**config.mk**
```make
export PLATFORM = asap7
export DESIGN_NAME = multicycle_ctrl_fsm
export DESIGN_NICKNAME = d
export VERILOG_FILES = /design/src/rtl/ctrl_pkg.sv /design/src/rtl/opcode_class_dec.sv /design/src/rtl/multicycle_ctrl_fsm.sv
export SDC_FILE = /design/constraint.sdc
export NUM_CORES = 1
export LEC_CHECK = 0
export BUFFER_PORTS_ARGS = -buffer_cell BUFx4_ASAP7_75t_R
export CORE_MARGIN = 1
export CORE_UTILIZATION = 59
export CORNER = TC
export DETAILED_ROUTE_END_ITERATION = 6
export PLACE_DENSITY = 0.86
export SYNTH_ARGS = -nofsm -noshare
export SYNTH_HDL_FRONTEND = slang
export SYNTH_SLANG_ARGS = --single-unit
export TNS_END_PERCENT = 50
```
**constraint.sdc**
```tcl
# times in ps, capacitances in fF
create_clock -name clk -period 410 [get_ports clk]
set_input_delay 0 -clock clk [delete_from_list [all_inputs] [get_ports clk]]
set_output_delay 0 -clock clk [all_outputs]
set_load 1 [all_outputs]
```
**src/rtl/ctrl_pkg.sv**
```systemverilog
// Shared definitions for the multi-cycle MIPS main control unit: FSM states,
// opcode classes, opcode constants and the ALU / mux select codes.
package ctrl_pkg;

    typedef enum logic [3:0] {
        StFetch,
        StDecode,
        StMemAddr,
        StMemRd,
        StMemWb,
        StMemWr,
        StRExec,
        StRWb,
        StIExec,
        StIWb,
        StBranch,
        StJump
    } state_e;

    typedef enum logic [2:0] {
        ClsMem,
        ClsR,
        ClsI,
        ClsBr,
        ClsJ,
        ClsIll
    } op_class_e;

    localparam logic [5:0] OpRtype = 6'b000000;
    localparam logic [5:0] OpLw    = 6'b100011;
    localparam logic [5:0] OpSw    = 6'b101011;
    localparam logic [5:0] OpAddi  = 6'b001000;
    localparam logic [5:0] OpAndi  = 6'b001100;
    localparam logic [5:0] OpOri   = 6'b001101;
    localparam logic [5:0] OpSlti  = 6'b001010;
    localparam logic [5:0] OpBeq   = 6'b000100;
    localparam logic [5:0] OpBne   = 6'b000101;
    localparam logic [5:0] OpBgtz  = 6'b000111;
    localparam logic [5:0] OpJ     = 6'b000010;

    // Must match the encoding expected by the ALU control decoder.
    localparam logic [2:0] AluAdd   = 3'b000;
    localparam logic [2:0] AluSub   = 3'b001;
    localparam logic [2:0] AluRtype = 3'b010;
    localparam logic [2:0] AluAndi  = 3'b100;
    localparam logic [2:0] AluOri   = 3'b101;
    localparam logic [2:0] AluBgtz  = 3'b110;
    localparam logic [2:0] AluSlti  = 3'b111;

    localparam logic [1:0] SrcBReg   = 2'b00;
    localparam logic [1:0] SrcBFour  = 2'b01;
    localparam logic [1:0] SrcBImm   = 2'b10;
    localparam logic [1:0] SrcBImmSh = 2'b11;

    localparam logic [1:0] PcSrcAlu    = 2'b00;
    localparam logic [1:0] PcSrcAluOut = 2'b01;
    localparam logic [1:0] PcSrcJump   = 2'b10;

endpackage

```
**src/rtl/opcode_class_dec.sv**
```systemverilog
// Combinational opcode decoder: instruction class plus the per-opcode AluOp
// used by the execute and branch states.
module opcode_class_dec (
    input  logic [5:0] opcode_i,
    output logic [2:0] class_o,
    output logic [2:0] alu_op_o
);
    import ctrl_pkg::*;

    always_comb begin
        class_o  = ClsIll;
        alu_op_o = AluAdd;
        case (opcode_i)
            OpLw, OpSw: class_o = ClsMem;
            OpRtype: begin
                class_o  = ClsR;
                alu_op_o = AluRtype;
            end
            OpAddi: class_o = ClsI;
            OpAndi: begin
                class_o  = ClsI;
                alu_op_o = AluAndi;
            end
            OpOri: begin
                class_o  = ClsI;
                alu_op_o = AluOri;
            end
            OpSlti: begin
                class_o  = ClsI;
                alu_op_o = AluSlti;
            end
            OpBeq, OpBne: begin
                class_o  = ClsBr;
                alu_op_o = AluSub;
            end
            OpBgtz: begin
                class_o  = ClsBr;
                alu_op_o = AluBgtz;
            end
            OpJ:     class_o = ClsJ;
            default: class_o = ClsIll;
        endcase
    end

endmodule

```
**src/rtl/multicycle_ctrl_fsm.sv**
```systemverilog
// Multi-cycle MIPS main control FSM (fetch/decode/execute/memory/write-back).
// Define CTRL_MEM_WAIT_EN to stall FETCH, MEM_RD and MEM_WR on MemReady.
module multicycle_ctrl_fsm (
    input  logic       clk,
    input  logic       reset,
    input  logic [5:0] Opcode,
    input  logic       Zero,
    input  logic       MemReady,
    output logic       PCEn,
    output logic       IorD,
    output logic       MemRead,
    output logic       MemWrite,
    output logic       IRWrite,
    output logic       RegDst,
    output logic       MemToReg,
    output logic       RegWrite,
    output logic       AluSrcA,
    output logic [1:0] AluSrcB,
    output logic [1:0] PCSource,
    output logic [2:0] AluOp,
    output logic       Illegal
);
    import ctrl_pkg::*;

    state_e     state_q, state_d;
    logic [5:0] opcode_q;
    logic [5:0] dec_opcode;
    logic [2:0] dec_class;
    logic [2:0] dec_alu_op;
    logic       mem_rdy;

`ifdef CTRL_MEM_WAIT_EN
    assign mem_rdy = MemReady;
`else
    logic unused_mem_ready;
    assign unused_mem_ready = MemReady;
    assign mem_rdy          = 1'b1;
`endif

    // Live IR only in DECODE; afterwards the latched copy drives the decoder.
    assign dec_opcode = (state_q == StDecode) ? Opcode : opcode_q;

    opcode_class_dec u_dec (
        .opcode_i (dec_opcode),
        .class_o  (dec_class),
        .alu_op_o (dec_alu_op)
    );

    always_ff @(posedge clk) begin
        if (reset) begin
            state_q  <= StFetch;
            opcode_q <= '0;
        end else begin
            state_q <= state_d;
            if (state_q == StDecode) begin
                opcode_q <= Opcode;
            end
        end
    end

    always_comb begin
        state_d = state_q;
        case (state_q)
            StFetch: if (mem_rdy) state_d = StDecode;
            StDecode: begin
                case (dec_class)
                    ClsMem:  state_d = StMemAddr;
                    ClsR:    state_d = StRExec;
                    ClsI:    state_d = StIExec;
                    ClsBr:   state_d = StBranch;
                    ClsJ:    state_d = StJump;
                    default: state_d = StFetch;
                endcase
            end
            StMemAddr: state_d = (opcode_q == OpSw) ? StMemWr : StMemRd;
            StMemRd:   if (mem_rdy) state_d = StMemWb;
            StMemWr:   if (mem_rdy) state_d = StFetch;
            StRExec:   state_d = StRWb;
            StIExec:   state_d = StIWb;
            default:   state_d = StFetch;
        endcase
    end

    always_comb begin
        PCEn     = 1'b0;
        IorD     = 1'b0;
        MemRead  = 1'b0;
        MemWrite = 1'b0;
        IRWrite  = 1'b0;
        RegDst   = 1'b0;
        MemToReg = 1'b0;
        RegWrite = 1'b0;
        AluSrcA  = 1'b0;
        AluSrcB  = SrcBReg;
        PCSource = PcSrcAlu;
        AluOp    = AluAdd;
        Illegal  = 1'b0;
        if (!reset) begin
            case (state_q)
                StFetch: begin
                    MemRead  = 1'b1;
                    IRWrite  = mem_rdy;
                    PCEn     = mem_rdy;
                    AluSrcB  = SrcBFour;
                    PCSource = PcSrcAlu;
                end
                StDecode: begin
                    AluSrcB = SrcBImmSh;
                    Illegal = (dec_class == ClsIll);
                end
                StMemAddr: begin
                    AluSrcA = 1'b1;
                    AluSrcB = SrcBImm;
                end
                StMemRd: begin
                    IorD    = 1'b1;
                    MemRead = 1'b1;
                end
                StMemWb: begin
                    RegWrite = 1'b1;
                    MemToReg = 1'b1;
                end
                StMemWr: begin
                    IorD     = 1'b1;
                    MemWrite = 1'b1;
                end
                StRExec: begin
                    AluSrcA = 1'b1;
                    AluSrcB = SrcBReg;
                    AluOp   = AluRtype;
                end
                StRWb: begin
                    RegWrite = 1'b1;
                    RegDst   = 1'b1;
                end
                StIExec: begin
                    AluSrcA = 1'b1;
                    AluSrcB = SrcBImm;
                    AluOp   = dec_alu_op;
                end
                StIWb: RegWrite = 1'b1;
                StBranch: begin
                    AluSrcA  = 1'b1;
                    AluSrcB  = SrcBReg;
                    PCSource = PcSrcAluOut;
                    AluOp    = dec_alu_op;
                    PCEn     = (opcode_q == OpBne) ? ~Zero : Zero;
                end
                StJump: begin
                    PCSource = PcSrcJump;
                    PCEn     = 1'b1;
                end
                default: ;
            endcase
        end
    end

endmodule
```
==> metrics.md <==
| Metric | Value |
|---|---|
| Clock Latency Late Sink | 40 ps |
| Crit end category | output pin |
| Worst-path maximum fanout | 12 |
| Unrepaired setup endpoints after global routing | false |
| Register area share after synthesis | 18.0% |
| Vias | 1500 |
| DR vias/cell | 7.28 |
| FF+latch count, synth | 10 |
| Area Overhead vs Synth | 20.6% |
| Ports | 27 |
| Total Power | 0.180 mW |
| Overflow after GRT | 0 |
| Cell count after synthesis | 145 |
| Final Hold Viols | 0 |
| Height of the die | 7.24 µm |
| Worst hold path type | input pin to flip-flop |
| Register area | 2.92 µm² |
| Antenna Cells | 0 |
| Register-to-register setup slack | 98 ps |
| Final slew viol count | 0 |
| Synth top area cells | DFFHQNx1 (18%), AND3x1 (11%), AND2x2 (7.0%) |
| Status | finished, final reports clean |
| Worst Setup Start Kind | flip-flop |
| Synth Flop Type | DFFHQNx1 |
| Routed Antenna Nets | 0 |
| Fmax | 2610 MHz |
| Hold Path Origin | Opcode[4] |
| GRT Util Overall | 8.43% |
| Starting Density | 60.9% |
| Multi-input logic area | 11.7 µm² |
| Synth async-reset ratio | 0% |
| Setup_tns | 0 ps |
| Hold Path Depth | 4 |
| # nets final | 180 |
| Final WL | 355 µm |
| DRT Pass-1 Iters | 2 |
| Worst EP required | 410 ps |
| Wire length on M2 | 115 µm |
| Chip width | 7.24 µm |
| Top cell type's share of synthesized area | 18.0% |
| Num CTS Buffers | 3 |
| Clk sinks | 10 |
| Crit path kind | flip-flop to output pin |
| Rel. slew slack | 68.6% |
| WL M4 | 39 µm |
| Avg Cell Area, Syn | 0.112 µm² |
| WP data arrival | 383 ps |
| Final period utilization | 93.5% |
| Clock Path Buffers | 2 |
| CTS Root Cell | BUFx2 |
| Final setup violation count | 0 |
| Mapped Area | 16.2 µm² |
| Final min period | 383 ps |
| First-pass GRT wire length | 576 µm |
| FP Rows | 19 |
| Post-DP HPWL | 279 µm |
| Share of layout cells above drive strength 1 | 42.3% |
| Cell taking the most area after synthesis | DFFHQNx1 |
| Syn nets | 155 |
| Die ar. | 52.4 µm² |
| PortBufs | 25 |
| VDD IR max | 3.91 mV |
| Reg-to-reg startpoint | state_q[2]$_SDFF_PP0_ |
| Crit path from | state_q[0]$_SDFF_PP0_ |
| Routed M3 length | 189 µm |
| Synth cell types | 33 |
| CP endpoint | Illegal |
| H-tree levels | 1 |
| RD Place Congestion | 0.490 |
| Slew at the pin with the worst max-slew slack | 100 ps |
| CTS tree | built |
| Pin count of the biggest net entering global routing | 17 |
| Drt wl/cell | 1.72 µm |
| Clock Pin Slew Worst Setup and Hold Paths | 19 ps |
| Min Hold Slack | 2.53 ps |
| Crit Reg-Reg Endpoint | state_q[3]$_SDFF_PP0_ |
| Layout Skew | 2.26 ps |
| Number of max-cap violations | 0 |
| P_leak | 19.0 nW |
| # Post-CTS Setup Buffers | 0 |
| Initial drt markers | 39 |
| Worst R2R Path Depth | 6 |
| Vias in the first global route | 1361 |
| Core area | 26.6 µm² |
| Power per cell area | 9210 nW/µm² |
| FILL cells | 157 |
| Synthesis Warnings | 1 |
| DRC Markers | 0 |
[how the worst min path moves through the flow]
stage | to | slack, ps
after detailed placement | state_q[1]$_SDFF_PP0_ | 43
after global placement | state_q[1]$_SDFF_PP0_ | 44
after floorplan | state_q[1]$_SDFF_PP0_ | 16
final | state_q[1]$_SDFF_PP0_ | 3
after global routing | state_q[1]$_SDFF_PP0_ | 3
after CTS | state_q[1]$_SDFF_PP0_ | 2
[flip-flops by register name, summed over array words and instances, names as in the netlist]
register / count
opcode_q: 6
state_q: 4
[cell usage after synthesis, types with 4 or more instances]
| library cell | number |
|---|---|
| DFFHQNx1 | 10 |
| OA21x2 | 5 |
| AND2x2 | 13 |
| AND4x1 | 10 |
| AND3x1 | 21 |
| AO21x1 | 13 |
| OR4x1 | 6 |
| INVx1 | 11 |
| OA211x2 | 5 |
| NOR2x1 | 5 |
| BUFx2 | 6 |
| AOI21x1 | 4 |
[timing repair]
action / in CTS / in global routing
resized for setup: 0 / 0
hold buffers: 1 / 0
hold endpoints to repair: 1 / 0
[logic make-up after synthesis]
family / count (synthesis) / share of synthesized area [%]
AND/OR/NAND/NOR: 70 / 41.8
AO/OA/AOI/OAI: 36 / 24.6
buffers and inverters: 23 / 9.63
flip-flops: 10 / 18.0
XOR/XNOR: 6 / 6.03
[layout by cell type, fill, tap and decap left out]
| cell | instances |
|---|---|
| BUFx4 | 25 |
| AND3x1 | 21 |
| AND2x2 | 13 |
| AO21x1 | 13 |
| INVx1 | 11 |
| AND4x1 | 10 |
| DFFHQNx1 | 10 |
| OR4x1 | 6 |
| OA21x2 | 5 |
| OA211x2 | 5 |
| NOR2x1 | 5 |
| AOI21x1 | 4 |
| BUFx2 | 4 |
| BUFx3 | 4 |
| OAI21x1 | 3 |
| XOR2x2 | 3 |
| INVx2 | 2 |
| OR3x1 | 2 |
| AND5x1 | 2 |
| AND3x2 | 2 |
| AO32x1 | 2 |
| NAND3x1 | 2 |
| XNOR2x2 | 2 |
| NAND2x1 | 2 |
| OR5x1 | 2 |
| NAND2x2 | 1 |
| AND2x4 | 1 |
| XNOR2x1 | 1 |
| AO21x2 | 1 |
| AO211x2 | 1 |
| OR2x2 | 1 |
| AO221x1 | 1 |
| OA31x2 | 1 |
[routing by layer]
metal | GRT usage (%) | vias up | part of all wire, %
M7 | 0 | - | 0
M6 | 0 | 0 | 0
M5 | 1.99 | 0 | 3.1
M4 | 2.52 | 23 | 11
M3 | 19.2 | 118 | 53
M2 | 16.8 | 782 | 32
M1 | - | 577 | -
[critical path, cell delays in order (launching register included)]
cell and delay, ps:
DFFHQNx1 89, INVx2 44, AND3x2 48, OAI21x1 34, OR4x1 46, AND3x2 23, OA211x2 31, BUFx4 27
[power breakdown]
part           internal, mW  switching [mW]  total, mW
clock network       0.00753         0.00968     0.0172
registers            0.0375         0.00833     0.0458
logic                0.0593          0.0576      0.117
total                 0.104          0.0756      0.180
[final cells by class]
class / instances / area share [%]
Multi-Input combinational cell: 112 / 60.0
Timing Repair Buffer: 30 / 15.2
Sequential cell: 10 / 14.9
Tap cell: 38 / 5.67
Inverter: 13 / 3.06
Clock buffer: 3 / 1.12
[per-stage QoR]
stage	area (µm²)	util [%]	instances	setup slack, ps
floorplan	16.2	-	145	133
global placement	19.2	72.4	202	80.9
detailed placement	19.2	72.4	202	76.9
CTS	19.5	73.5	206	30.2
global route	19.5	73.5	206	19.4
finish	19.5	73.5	206	26.8
Power figures use the tool's default switching activity.
